`config.mk`:
```
export PLATFORM = asap7
export DESIGN_NAME = waveform_dec_flat
export DESIGN_NICKNAME = d
export VERILOG_FILES = /design/src/rtl/led_pkg.sv /design/src/rtl/waveform_dec_if.sv /design/src/rtl/line_sync.sv /design/src/rtl/waveform_dec.sv /design/src/flat_wrapper.sv
export SDC_FILE = /design/constraint.sdc
export NUM_CORES = 1
export LEC_CHECK = 0
export ABC_AREA = 1
export BUFFER_PORTS_ARGS = -buffer_cell BUFx2_ASAP7_75t_R
export CORE_MARGIN = 3
export CORE_UTILIZATION = 40
export CORNER = TC
export CTS_CLUSTER_SIZE = 28
export DETAILED_ROUTE_END_ITERATION = 8
export GPL_ROUTABILITY_DRIVEN = 0
export PLACE_DENSITY = 0.59
export SYNTH_ARGS = -nofsm -noshare
export SYNTH_HDL_FRONTEND = slang
export SYNTH_HIERARCHICAL = 1
export SYNTH_MINIMUM_KEEP_SIZE = 0
export SYNTH_SLANG_ARGS = --single-unit
export TNS_END_PERCENT = 20
```
`constraint.sdc`:
```
# times in ps, capacitances in fF
create_clock -name clk_i -period 266 [get_ports clk_i]
set_input_delay 26.6 -clock clk_i [delete_from_list [all_inputs] [get_ports clk_i]]
set_output_delay 26.6 -clock clk_i [all_outputs]
set_load 1 [all_outputs]
```
`src/rtl/led_pkg.sv`:
```
// rtl/led_pkg.sv - shared types and widths for the LED waveform blocks
package led_pkg;

  localparam int THR_W = 9;
  localparam int RST_W = 16;

  localparam logic [THR_W-1:0] HIGH_MAX = '1;
  localparam logic [RST_W-1:0] LOW_MAX  = '1;

  typedef enum logic [1:0] {
    IDLE  = 2'd0,
    HIGH  = 2'd1,
    LOW   = 2'd2,
    STALL = 2'd3
  } dec_state_t;

endpackage

```
`src/rtl/waveform_dec_if.sv`:
```
// rtl/waveform_dec_if.sv - decoded byte / frame event bundle
interface waveform_dec_if;

  logic       byte_vld_o;
  logic [7:0] byte_data_o;
  logic       frame_end_o;
  logic       err_o;

  modport master (
    output byte_vld_o,
    output byte_data_o,
    output frame_end_o,
    output err_o
  );

  modport slave (
    input byte_vld_o,
    input byte_data_o,
    input frame_end_o,
    input err_o
  );

endinterface

```
`src/rtl/line_sync.sv`:
```
// rtl/line_sync.sv - 2-flop synchronizer for an asynchronous pad input
module line_sync (
  input  logic clk_i,
  input  logic rst_n_i,
  input  logic async_i,
  output logic sync_o
);

  logic meta_q;
  logic sync_q;

  always_ff @(posedge clk_i) begin
    if (!rst_n_i) begin
      meta_q <= 1'b0;
      sync_q <= 1'b0;
    end else begin
      meta_q <= async_i;
      sync_q <= meta_q;
    end
  end

  assign sync_o = sync_q;

endmodule

```
`src/rtl/waveform_dec.sv`:
```
// rtl/waveform_dec.sv - single-wire pulse-width decoder to MSB-first bytes
module waveform_dec
  import led_pkg::*;
(
  input  logic             clk_i,
  input  logic             rst_n_i,
  input  logic             bit_code_i,
  input  logic [THR_W-1:0] reg_thr_time_i,
  input  logic [RST_W-1:0] reg_rst_time_i,
  waveform_dec_if.master   dec_if
);

  logic             line_s;
  logic             line_d;
  logic             rise;
  logic             fall;
  logic [THR_W-1:0] high_cnt;
  logic [RST_W-1:0] low_cnt;

  dec_state_t state_q, state_d;
  logic [2:0] bit_idx_q, bit_idx_d;
  // Only the 7 pending bits are kept; the 8th lands directly in the output byte.
  logic [6:0] shreg_q, shreg_d;
  logic [7:0] byte_data_q, byte_data_d;
  logic       byte_vld_q, byte_vld_d;
  logic       frame_end_q, frame_end_d;
  logic       err_q, err_d;
  logic       bit_val;

  line_sync u_line_sync (
    .clk_i   (clk_i),
    .rst_n_i (rst_n_i),
    .async_i (bit_code_i),
    .sync_o  (line_s)
  );

  always_ff @(posedge clk_i) begin
    if (!rst_n_i) line_d <= 1'b0;
    else          line_d <= line_s;
  end

  assign rise = line_s & ~line_d;
  assign fall = ~line_s & line_d;

  always_ff @(posedge clk_i) begin
    if (!rst_n_i)                         high_cnt <= '0;
    else if (rise)                        high_cnt <= THR_W'(1);
    else if (line_s && high_cnt != HIGH_MAX) high_cnt <= high_cnt + THR_W'(1);
  end

  always_ff @(posedge clk_i) begin
    if (!rst_n_i)                  low_cnt <= '0;
    else if (line_s)               low_cnt <= '0;
    else if (fall)                 low_cnt <= RST_W'(1);
    else if (low_cnt != LOW_MAX)   low_cnt <= low_cnt + RST_W'(1);
  end

  assign bit_val = (high_cnt > reg_thr_time_i);

  always_ff @(posedge clk_i) begin
    if (!rst_n_i) begin
      state_q     <= IDLE;
      bit_idx_q   <= '0;
      shreg_q     <= '0;
      byte_data_q <= '0;
      byte_vld_q  <= 1'b0;
      frame_end_q <= 1'b0;
      err_q       <= 1'b0;
    end else begin
      state_q     <= state_d;
      bit_idx_q   <= bit_idx_d;
      shreg_q     <= shreg_d;
      byte_data_q <= byte_data_d;
      byte_vld_q  <= byte_vld_d;
      frame_end_q <= frame_end_d;
      err_q       <= err_d;
    end
  end

  always_comb begin
    state_d     = state_q;
    bit_idx_d   = bit_idx_q;
    shreg_d     = shreg_q;
    byte_data_d = byte_data_q;
    byte_vld_d  = 1'b0;
    frame_end_d = 1'b0;
    err_d       = 1'b0;

    case (state_q)
      IDLE: begin
        if (rise) state_d = HIGH;
      end
      HIGH: begin
        if (fall) begin
          shreg_d   = {shreg_q[5:0], bit_val};
          bit_idx_d = bit_idx_q + 3'd1;
          state_d   = LOW;
          if (bit_idx_q == 3'd7) begin
            byte_data_d = {shreg_q, bit_val};
            byte_vld_d  = 1'b1;
          end
        end else if (line_s && high_cnt == HIGH_MAX) begin
          err_d     = 1'b1;
          bit_idx_d = '0;
          state_d   = STALL;
        end
      end
      STALL: begin
        if (fall) state_d = LOW;
      end
      LOW: begin
        if (rise) begin
          state_d = HIGH;
        end else if (low_cnt == reg_rst_time_i) begin
          frame_end_d = 1'b1;
          err_d       = (bit_idx_q != 3'd0);
          bit_idx_d   = '0;
          state_d     = IDLE;
        end
      end
      default: state_d = IDLE;
    endcase
  end

  assign dec_if.byte_vld_o  = byte_vld_q;
  assign dec_if.byte_data_o = byte_data_q;
  assign dec_if.frame_end_o = frame_end_q;
  assign dec_if.err_o       = err_q;

endmodule

```
`src/flat_wrapper.sv`:
```
// flat-port wrapper written by rule: the top's interface ports become plain ports
module waveform_dec_flat import led_pkg::*;
  (clk_i, rst_n_i, bit_code_i, reg_thr_time_i, reg_rst_time_i, dec_if_byte_vld_o, dec_if_byte_data_o, dec_if_frame_end_o, dec_if_err_o);
  waveform_dec_if dec_if_i ();
  input  logic clk_i;
  input  logic rst_n_i;
  input  logic bit_code_i;
  input  logic [THR_W-1:0] reg_thr_time_i;
  input  logic [RST_W-1:0] reg_rst_time_i;
  output wire logic [$bits(dec_if_i.byte_vld_o)-1:0] dec_if_byte_vld_o;
  output wire logic [$bits(dec_if_i.byte_data_o)-1:0] dec_if_byte_data_o;
  output wire logic [$bits(dec_if_i.frame_end_o)-1:0] dec_if_frame_end_o;
  output wire logic [$bits(dec_if_i.err_o)-1:0] dec_if_err_o;
  assign dec_if_byte_vld_o = dec_if_i.byte_vld_o;
  assign dec_if_byte_data_o = dec_if_i.byte_data_o;
  assign dec_if_frame_end_o = dec_if_i.frame_end_o;
  assign dec_if_err_o = dec_if_i.err_o;
  waveform_dec u_core (.clk_i(clk_i), .rst_n_i(rst_n_i), .bit_code_i(bit_code_i), .reg_thr_time_i(reg_thr_time_i), .reg_rst_time_i(reg_rst_time_i), .dec_if(dec_if_i));
endmodule
```
==> results of run 1 <==
per-stage QoR:
| step | hold slack, ps | total power (uW) |
|---|---|---|
| 2_1_floorplan | 27.10 | 318.9 |
| 3_3_place_gp | 51.01 | 342.0 |
| 3_5_place_dp | 50.75 | 342.2 |
| 4_1_cts | 12.46 | 493.1 |
| 5_1_grt | 11.57 | 505.1 |
| 6_report | 15.00 | 490.0 |
cells in the mapped netlist, types with 6 or more instances:
cell type	number	area [um2]
XNOR2x2	19	3.047
XOR2x2	25	4.010
AND2x2	10	0.8748
OAI21x1	7	0.8165
DFFHQNx1	51	14.87
NAND3x1	7	1.123
INVx1	54	2.362
BUFx6f	6	0.8748
NAND2x1	33	2.887
BUFx2	6	0.4374
AND3x1	14	1.225
AO21x1	9	0.7873
AOI21x1	33	3.849
NOR2x1	41	3.587
NOR2x2	7	1.021
OA21x2	35	3.572
routing by layer:
layer  part of all wire (%)  track usage, %  vias up
M1                        -               -     1407
M2                       41           7.491     1655
M3                       48           7.308       68
M4                      6.3           1.529       29
M5                      4.6           1.335        0
M6                        0               0        0
M7                        0               0        -
timing repair:
action,4_1_cts,5_1_grt
hold endpoints to repair,3,0
hold buffers,3,0
endpoints found under the setup margin,0,2
setup buffers,0,2
resized for setup,0,0
registers in the layout (all words and copies together) (netlist names):
register,count
u_core/low_cnt,16
u_core/high_cnt,9
u_core/dec_if.byte_data_o,8
u_core/shreg_q,7
u_core/bit_idx_q,3
u_core/state_q,2
u_core/dec_if.byte_vld_o,1
u_core/dec_if.err_o,1
u_core/dec_if.frame_end_o,1
u_core/line_d,1
u_core/u_line_sync/meta_q,1
u_core/u_line_sync/sync_o,1
cell families (layout without fill, tap and decap cells):
logic type / count (synthesis) / in the layout
AOI/OAI and AO/OA: 99 / 99
buffers and inverters: 73 / 141
and+or+nand+nor: 134 / 134
xor gates and xnor gates: 44 / 44
DFF: 51 / 51
power by group:
| part | switching [uW] | internal (uW) |
|---|---|---|
| Clock | 80.4 | 76.0 |
| Combinational | 54.2 | 45.0 |
| Sequential | 3.07 | 231 |
worst paths after layout:
kind                                                start                         to  cells past startpoint  slack (ps)
worst max-delay path                    u_core/low_cnt[5]          u_core/low_cnt[9]                      4          10
worst min register to register  u_core/u_line_sync/meta_q  u_core/u_line_sync/sync_o                      1          53
worst max register to register          u_core/low_cnt[5]          u_core/low_cnt[9]                      4          10
worst min-delay path                           bit_code_i  u_core/u_line_sync/meta_q                      4          15
area by class of cell:
class / instances / area (um2)
clock inverter: 2 / 0.3937
tap: 80 / 2.333
clock buffer: 6 / 0.9477
timing repair buffer: 74 / 5.876
multi-input combinational: 277 / 31.86
sequential: 51 / 14.89
inverter: 59 / 2.654
fill: 667 / 62.36
worst max-delay path, delay by kind of cell (launching register included):
kind / cells / cell delay (ps)
AO/OA/AOI/OAI: 1 / 20
flip-flops: 1 / 82
AND/OR/NAND/NOR: 3 / 136
==> impl_metrics.tcl, run 1 <==
set metrics [dict create \
    cts_root_buffer "BUFx4" \
    ys_seq_area_share_pct 29.23 \
    netlist_instances 401 \
    peakVddDrop_v 0.005315 \
    clk_path_buf_depth 2 \
    critPathSlowestCell "DFFHQNx1" \
    vias 3159 \
    rsz0062_at_grt "no" \
    critPathKind "reg -> reg" \
    synthToLayoutAreaGrowth_pct 15.88 \
    max_slew.worst_pin.slew_ps 69.25 \
    async_flop_share_pct 0 \
    setup_tns_ps 0 \
    relSlewSlack_pct 78.36 \
    path_cells "OR4x1 -> NOR3x2 -> NAND2x2 -> AOI211x1" \
    synth_comb_area_leader "simple AND/OR/NAND/NOR gates" \
    skew_ps 4.479 \
    die_y_um 17.28 \
    wl_um 888 \
    ys.warnings.count 34 \
    start_util_pct 41.94 \
    yosys.area_share.simple_pct 26.63 \
    core_area_um2 121.3 \
    fin_util_pct 48.59 \
    die_x_um 17.28 \
    slew_violations 0 \
    cts_tree "built" \
    m4_length_um 56 \
    ant_nets 0 \
    grt_first_pass_wirelength_um 1436 \
    setup_slack_ps 9.931 \
    firstDrtPassIters 4 \
    fmax_mhz 3905 \
    timing.final.crit_share_pct 96.27 \
    drv_cap 0 \
    grt_usage_pct 3.637 \
    num_antenna_cells 0 \
    yosysUniqueCellTypes 30 \
    p_leak_uw 0.05383 \
    path_clk_slew_ps 32 \
    netlist_area_um2 50.87 \
    cpPeakStageDelay_ps 82 \
    cp_max_fo 11 \
    io_pins 39 \
    placedInstanceArea_um2 57.21 \
    power.density_nw_per_um2 8312 \
    layout_commonest_cell "INVx1" \
    syn_area_per_cell_um2 0.1269 \
    drt_iter0_drc 66 \
    cp-end-kind "flop" \
    clk_latency_ps 60 \
    synthAdderAreaFrac_pct 0 \
    m2Wirelength_um 361 \
    synth_compound_area_share_pct 22.13 \
    placed_cells 536 \
    drc 0 \
    ys_ff_latch 51 \
    route.m3.wl_um 428 \
    numCtsBuffers 5 \
    synth_fp_nets 429 \
    gr-total-overflow 0 \
    cp.required_ps 311 \
    critical_path_arrival_ps 301 \
    setup_viol 0 \
    min_path_type "in -> reg" \
    status "complete, no violations" \
    cts-htree-levels 2 \
    drive_gt1_share_pct 42.43 \
    preCtsSetupSlack_ps 10.32 \
    die_area_um2 298.5 \
    rows 40 \
    start_kind "flop" \
    postLayoutCellArea_um2 58.95 \
    cts.sinks 51 \
    port_buffers 38 \
    synth-main-ff-cell "DFFHQNx1" \
    layout_min_cycle_time_ps 256.1 \
    final_hold_viol_count 0 \
    grt_max_degree 21 \
    grt_pass1_vias 3144 \
    final_net_count 496 \
    mostFrequentLayoutCells "INVx1, DFFHQNx1, BUFx2, NOR2x1, OA21x2" \
    synth_xor_area_share_pct 13.87 \
    layout.cells.non_filler 549 \
    viasPerCell 5.754 \
    post_drt_wl_per_cell_um 1.617 \
    place_hpwl_um 749.8 \
]
(Power assumes the default switching activity.)
==> inputs of run 2 (changes only) <==
- ABC_AREA: 1 -> unset
- CELL_PAD_IN_SITES_DETAIL_PLACEMENT: unset -> 1
- CELL_PAD_IN_SITES_GLOBAL_PLACEMENT: unset -> 1
- PLACE_DENSITY: 0.59 -> 0.72
==> impl_metrics.tcl, run 2 <==
set metrics [dict create \
    status "finished with violations" \
    violations "negative setup slack" \
    rsz0062_at_grt "yes" \
    setup_slack_ps -8.193 \
    netlist_instances 303 \
    yosysUniqueCellTypes 40 \
    p_int_uw 295.7 \
    p_leak_uw 0.05001 \
    pwr-share-clk_pct 29.4 \
    min_path_type "in -> reg" \
    grt_first_pass_wirelength_um 1303 \
    synth.top_cell.area_share_pct 36.72 \
    drc 0 \
    yosys.area.top_type "DFFHQNx1" \
    reg2reg_depth 6 \
    postLayoutCellArea_um2 49.31 \
    rows 36 \
    route.m3.wl_um 360 \
    p_comb_share_pct 12.8 \
    cp.required_ps 312 \
    peakVddDrop_v 0.002681 \
    port_buffers 38 \
    ys_ff_latch 51 \
    cts_tree "built" \
    m2Wirelength_um 332 \
    synth_area_leaders "DFFHQNx1, XOR2x2, OA211x2, NAND2x1, INVx1" \
    switching_share_pct 25.80 \
    m4_length_um 65 \
    firstDrtPassIters 3 \
    placedInstanceArea_um2 47.94 \
    critical_path_arrival_ps 320 \
    fmax_mhz 3647 \
    cpPeakStageDelay_ps 68 \
    skew_ps 6.859 \
    cts_root_buffer "BUFx2" \
    start_kind "flop" \
    gr-total-overflow 0 \
    place_hpwl_um 659.7 \
    post_drt_wl_per_cell_um 1.747 \
    highest_layer "M5" \
    final_net_count 413 \
    ys.warnings.count 34 \
    final_hold_viol_count 0 \
    whs_path_depth 4 \
    path_clk_slew_ps 50 \
    start_util_pct 41.71 \
    die_area_um2 258.0 \
    drt_iter0_drc 59 \
    synth_fp_nets 331 \
    layout_min_cycle_time_ps 274.2 \
    netlist_area_um2 40.50 \
    setup_viol 5 \
    slew_violations 0 \
    yosysMostFrequentCell "DFFHQNx1" \
    clk_latency_ps 60 \
    synthToLayoutAreaGrowth_pct 21.74 \
    critPathSlowestCell "DFFHQNx1" \
    timing.final.crit_share_pct 103.1 \
    core_area_um2 97.10 \
    mostFrequentLayoutCells "DFFHQNx1, BUFx3, BUFx2" \
    path_cells "OR5x1 -> OR3x2 -> BUFx3 -> OR3x1 -> AO21x1 -> AOI21x1" \
    numCtsBuffers 5 \
    num_antenna_cells 0 \
    vias 2808 \
    clk_path_buf_depth 2 \
    synth-main-ff-cell "DFFHQNx1" \
    ant_nets 0 \
    wl_um 800 \
    seq_power_share_pct 57.8 \
    grt_max_degree 32 \
    cp_max_fo 4 \
    top_register "u_core/low_cnt" \
    synthTopCellsByCount "DFFHQNx1, INVx1, NAND2x1" \
    total_power_uw 398.6 \
    cts.sinks 51 \
    grt_pass1_vias 2807 \
    die_x_um 16.06 \
    relSlewSlack_pct 75.14 \
    critPathKind "reg -> reg" \
    cts-htree-levels 2 \
    io_pins 39 \
    cp-end-kind "flop" \
    power_switching_uw 102.8 \
    die_y_um 16.06 \
    grt_usage_pct 3.757 \
    layout_commonest_cell "DFFHQNx1" \
    syn_area_per_cell_um2 0.1337 \
    drv_cap 0 \
    max_slew.worst_pin.slew_ps 79.55 \
    ys_seq_area_share_pct 36.72 \
    viasPerCell 6.131 \
    drive_gt1_share_pct 50.26 \
    power.density_nw_per_um2 8084 \
    largest_reg_flops 16 \
    async_flop_share_pct 0 \
]
[run 2: per-stage QoR]
stage | setup slack, ps | hold WS, ps | setup TNS (ps) | cells | utilization, %
CTS | -9.257 | 9.973 | -39.95 | 454 | 50.38
global placement | -2.333 | 50.46 | -7.839 | 443 | 49.37
finish | -8.193 | 11.63 | -22.35 | 458 | 50.78
global route | -17.10 | 8.810 | -116.6 | 458 | 50.78
detailed placement | -7.133 | 50.68 | -25.43 | 443 | 49.37
floorplan | -13.51 | 31.34 | -58.82 | 303 | -
[run 2: final cells by class]
class | count | area, um2
fillers | 696 | 47.79
multi-input cells | 199 | 22.48
flip-flops and latches | 51 | 14.87
repair buffers | 89 | 7.348
well taps | 72 | 2.100
inverters | 39 | 1.764
clock buffers | 6 | 0.5686
clock inverters | 2 | 0.1750
[run 2: critical path: cells and delay by family (launching register included)]
family / cells / cell delay (ps)
AO/OA/AOI/OAI: 2 / 39
flip-flops: 1 / 68
buffers and inverters: 1 / 22
AND/OR/NAND/NOR: 3 / 132
[run 2: power by group through the flow]
stage / clock network (uW) / registers [uW] / logic (uW)
2_1_floorplan: 0 / 241 / 34.5
3_3_place_gp: 0 / 241 / 49.6
3_5_place_dp: 0 / 241 / 50.1
4_1_cts: 119 / 230 / 51.5
5_1_grt: 124 / 231 / 53.9
6_report: 117 / 230 / 51.0
[run 2: worst paths after layout]
path	to	slack, ps	from
max	u_core/low_cnt[14]	-8	u_core/low_cnt[3]
min	u_core/dec_if.frame_end_o	12	reg_rst_time_i[12]
max reg2reg	u_core/low_cnt[14]	-8	u_core/low_cnt[3]
min reg2reg	u_core/u_line_sync/sync_o	60	u_core/u_line_sync/meta_q
[run 2: routing by layer]
layer | vias to the layer above | track usage [%]
M1 | 1185 | -
M2 | 1516 | 8.019
M5 | 0 | 1.471
M6 | 0 | 0
M3 | 81 | 7.022
M7 | - | 0
M4 | 26 | 1.838
[run 2: logic make-up (layout without fill, tap and decap cells)]
logic type                 Yosys count  in the layout  synth area share (%)
xor gates and xnor gates            32             32                 12.71
adders and majority gates            2              2                0.6479
buffers and inverters               53            136                 7.955
DFF                                 51             51                 36.72
and+or+nand+nor                    106            106                 25.34
AOI/OAI and AO/OA                   59             59                 16.63
[run 2: repair_timing]
item | CTS | global route
setup buffers | 1 | 4
hold buffers | 2 | 0
gates cloned | 0 | 0
pin swaps | 4 | 9
endpoints found under the setup margin | 10 | 23
resized for setup | 0 | 2
endpoints found under the hold margin | 1 | 0
==> inputs of run 3 (changes only) <==
--- a/config.mk
+++ b/config.mk
@@ -6,5 +6,4 @@
 export NUM_CORES = 1
 export LEC_CHECK = 0
-export BUFFER_PORTS_ARGS = -buffer_cell BUFx2_ASAP7_75t_R
 export CELL_PAD_IN_SITES_DETAIL_PLACEMENT = 1
 export CELL_PAD_IN_SITES_GLOBAL_PLACEMENT = 1
@@ -14,6 +13,8 @@
 export CTS_CLUSTER_SIZE = 28
 export DETAILED_ROUTE_END_ITERATION = 8
+export DONT_BUFFER_PORTS = 1
 export GPL_ROUTABILITY_DRIVEN = 0
-export PLACE_DENSITY = 0.72
+export GPL_TIMING_DRIVEN = 1
+export PLACE_DENSITY = 0.67
 export SYNTH_ARGS = -nofsm -noshare
 export SYNTH_HDL_FRONTEND = slang
--- a/constraint.sdc
+++ b/constraint.sdc
@@ -3,3 +3,3 @@
 set_input_delay 26.6 -clock clk_i [delete_from_list [all_inputs] [get_ports clk_i]]
 set_output_delay 26.6 -clock clk_i [all_outputs]
-set_load 1 [all_outputs]
+set_load 5 [all_outputs]
==> impl_metrics.tcl, run 3 (same netlist as run 2, synthesis figures left out) <==
set metrics [dict create \
    min_to "u_core/shreg_q[0]" \
    critPathKind "reg -> reg" \
    die_area_um2 258.0 \
    critPathSlowestCell "DFFHQNx1" \
    setup_tns_ps -41.54 \
    rsz0062_at_grt "yes" \
    start_kind "flop" \
    seq_power_share_pct 59.5 \
    wl_um 776 \
    pwr-share-clk_pct 29.6 \
    place_hpwl_um 628.6 \
    holdCritStartpoint "reg_thr_time_i[6]" \
    rows 36 \
    die_y_um 16.06 \
    firstDrtPassIters 2 \
    cts.sinks 51 \
    fmax_mhz 3587 \
    final_hold_viol_count 0 \
    p_comb_share_pct 10.8 \
    core_area_um2 97.10 \
    layout_min_cycle_time_ps 278.8 \
    viasPerCell 6.226 \
    num_antenna_cells 0 \
    power_switching_uw 92.15 \
    clk_path_buf_depth 2 \
    setup_viol 8 \
    relSlewSlack_pct 64.74 \
    power.density_nw_per_um2 8245 \
    holdWs_ps 3.380 \
    gr-total-overflow 0 \
    largest_reg_flops 16 \
    slew_violations 0 \
    start_util_pct 41.71 \
    die_x_um 16.06 \
    crit-reg2reg-launch "u_core/low_cnt[3]" \
    layout_commonest_cell "DFFHQNx1" \
    timing.final.crit_share_pct 104.8 \
    switching_share_pct 23.83 \
    final_net_count 379 \
    ant_nets 0 \
    status "finished with violations" \
    grt_usage_pct 3.615 \
    peakVddDrop_v 0.002549 \
    violations "negative setup slack" \
    path_cells "OR5x1 -> OR3x2 -> BUFx6f -> OR3x1 -> AO21x1 -> AOI21x1" \
    cp-end-kind "flop" \
    p_leak_uw 0.04740 \
    drt_iter0_drc 51 \
    total_power_uw 386.7 \
    vias 2640 \
    worstReg2RegEnd "u_core/low_cnt[14]" \
    port_buffers 0 \
    clk_latency_ps 59 \
    reg2reg_depth 6 \
    grt_pass1_vias 2563 \
    cpPeakStageDelay_ps 68 \
    top_register "u_core/low_cnt" \
    grt_first_pass_wirelength_um 1238 \
    drv_cap 0 \
    path_clk_slew_ps 47 \
    synthToLayoutAreaGrowth_pct 15.80 \
    mostFrequentLayoutCells "DFFHQNx1, BUFx3, INVx1" \
    cp_max_fo 3 \
    drive_gt1_share_pct 45.45 \
    max_slew.worst_pin.slew_ps 112.8 \
    p_int_uw 294.5 \
    cts_tree "built" \
    critical_path_arrival_ps 323 \
    grt_max_degree 32 \
    cts_root_buffer "BUFx2" \
    numCtsBuffers 5 \
    io_pins 39 \
    skew_ps 7.323 \
    post_drt_wl_per_cell_um 1.830 \
    cp.required_ps 311 \
    drc 0 \
    reg2reg_slack_ps -13 \
    whs_path_depth 3 \
    min_path_type "in -> reg" \
    setup_slack_ps -12.76 \
    cts-htree-levels 2 \
]
==> run 3: repair_timing <==
item / in CTS / in global routing
setup endpoints to repair: 9 / 19
hold endpoints to repair: 35 / 0
pin swaps: 3 / 17
gates resized for setup: 0 / 2
hold buffers: 6 / 0
setup buffers: 1 / 6
==> run 3: final cells by class <==
| type | count | area [um2] |
|---|---|---|
| Clock buffer | 7 | 0.6853 |
| Clock inverter | 1 | 0.07290 |
| Fill cell | 643 | 50.20 |
| Inverter | 39 | 1.764 |
| Multi-Input combinational cell | 199 | 22.57 |
| Sequential cell | 51 | 14.87 |
| Tap cell | 72 | 2.100 |
| Timing Repair Buffer | 55 | 4.841 |
==> run 3: layer usage <==
layer | track usage (%) | vias to the layer above | routed length, um
M4 | 2.166 | 23 | 78
M3 | 6.444 | 79 | 334
M5 | 1.320 | 0 | 35
M6 | 0 | 0 | 0
M2 | 7.810 | 1421 | 328
M1 | - | 1117 | -
M7 | 0 | - | 0
==> run 3: critical path: cells and delay by family (launching register included) <==
kind,cells,cell delay [ps]
AND/OR/NAND/NOR,3,135
buffers and inverters,1,21
flip-flops,1,68
AO/OA/AOI/OAI,2,41
==> run 3: power groups by stage <==
stage                     clock (uW)  combinational [uW]  sequential (uW)
after floorplan                    0                34.5              241
after global placement             0                37.9              241
after detailed placement           0                38.2              241
after CTS                        118                41.7              230
after global routing             124                44.1              231
final                            115                41.9              230
==> run 3: how the worst max path moves through the flow <==
stage                                 start            endpoint  cells past startpoint
after global routing      u_core/low_cnt[3]  u_core/low_cnt[14]                      6
final                     u_core/low_cnt[3]  u_core/low_cnt[14]                      6
after CTS                 u_core/low_cnt[3]  u_core/low_cnt[14]                      6
after detailed placement  u_core/low_cnt[3]  u_core/low_cnt[15]                      6
after global placement    u_core/low_cnt[3]  u_core/low_cnt[14]                      6
after floorplan           u_core/low_cnt[0]   u_core/low_cnt[6]                      6
==> run 3: through the flow <==
| step | util, % | instances | cell area (um2) | setup slack (ps) |
|---|---|---|---|---|
| CTS | 47.66 | 418 | 46.28 | -13.70 |
| global placement | 46.34 | 403 | 44.99 | -8.157 |
| finish | 48.30 | 424 | 46.90 | -12.76 |
| floorplan | - | 303 | 40.84 | -13.51 |
| detailed placement | 46.34 | 403 | 44.99 | -12.07 |
| global route | 48.30 | 424 | 46.90 | -19.57 |
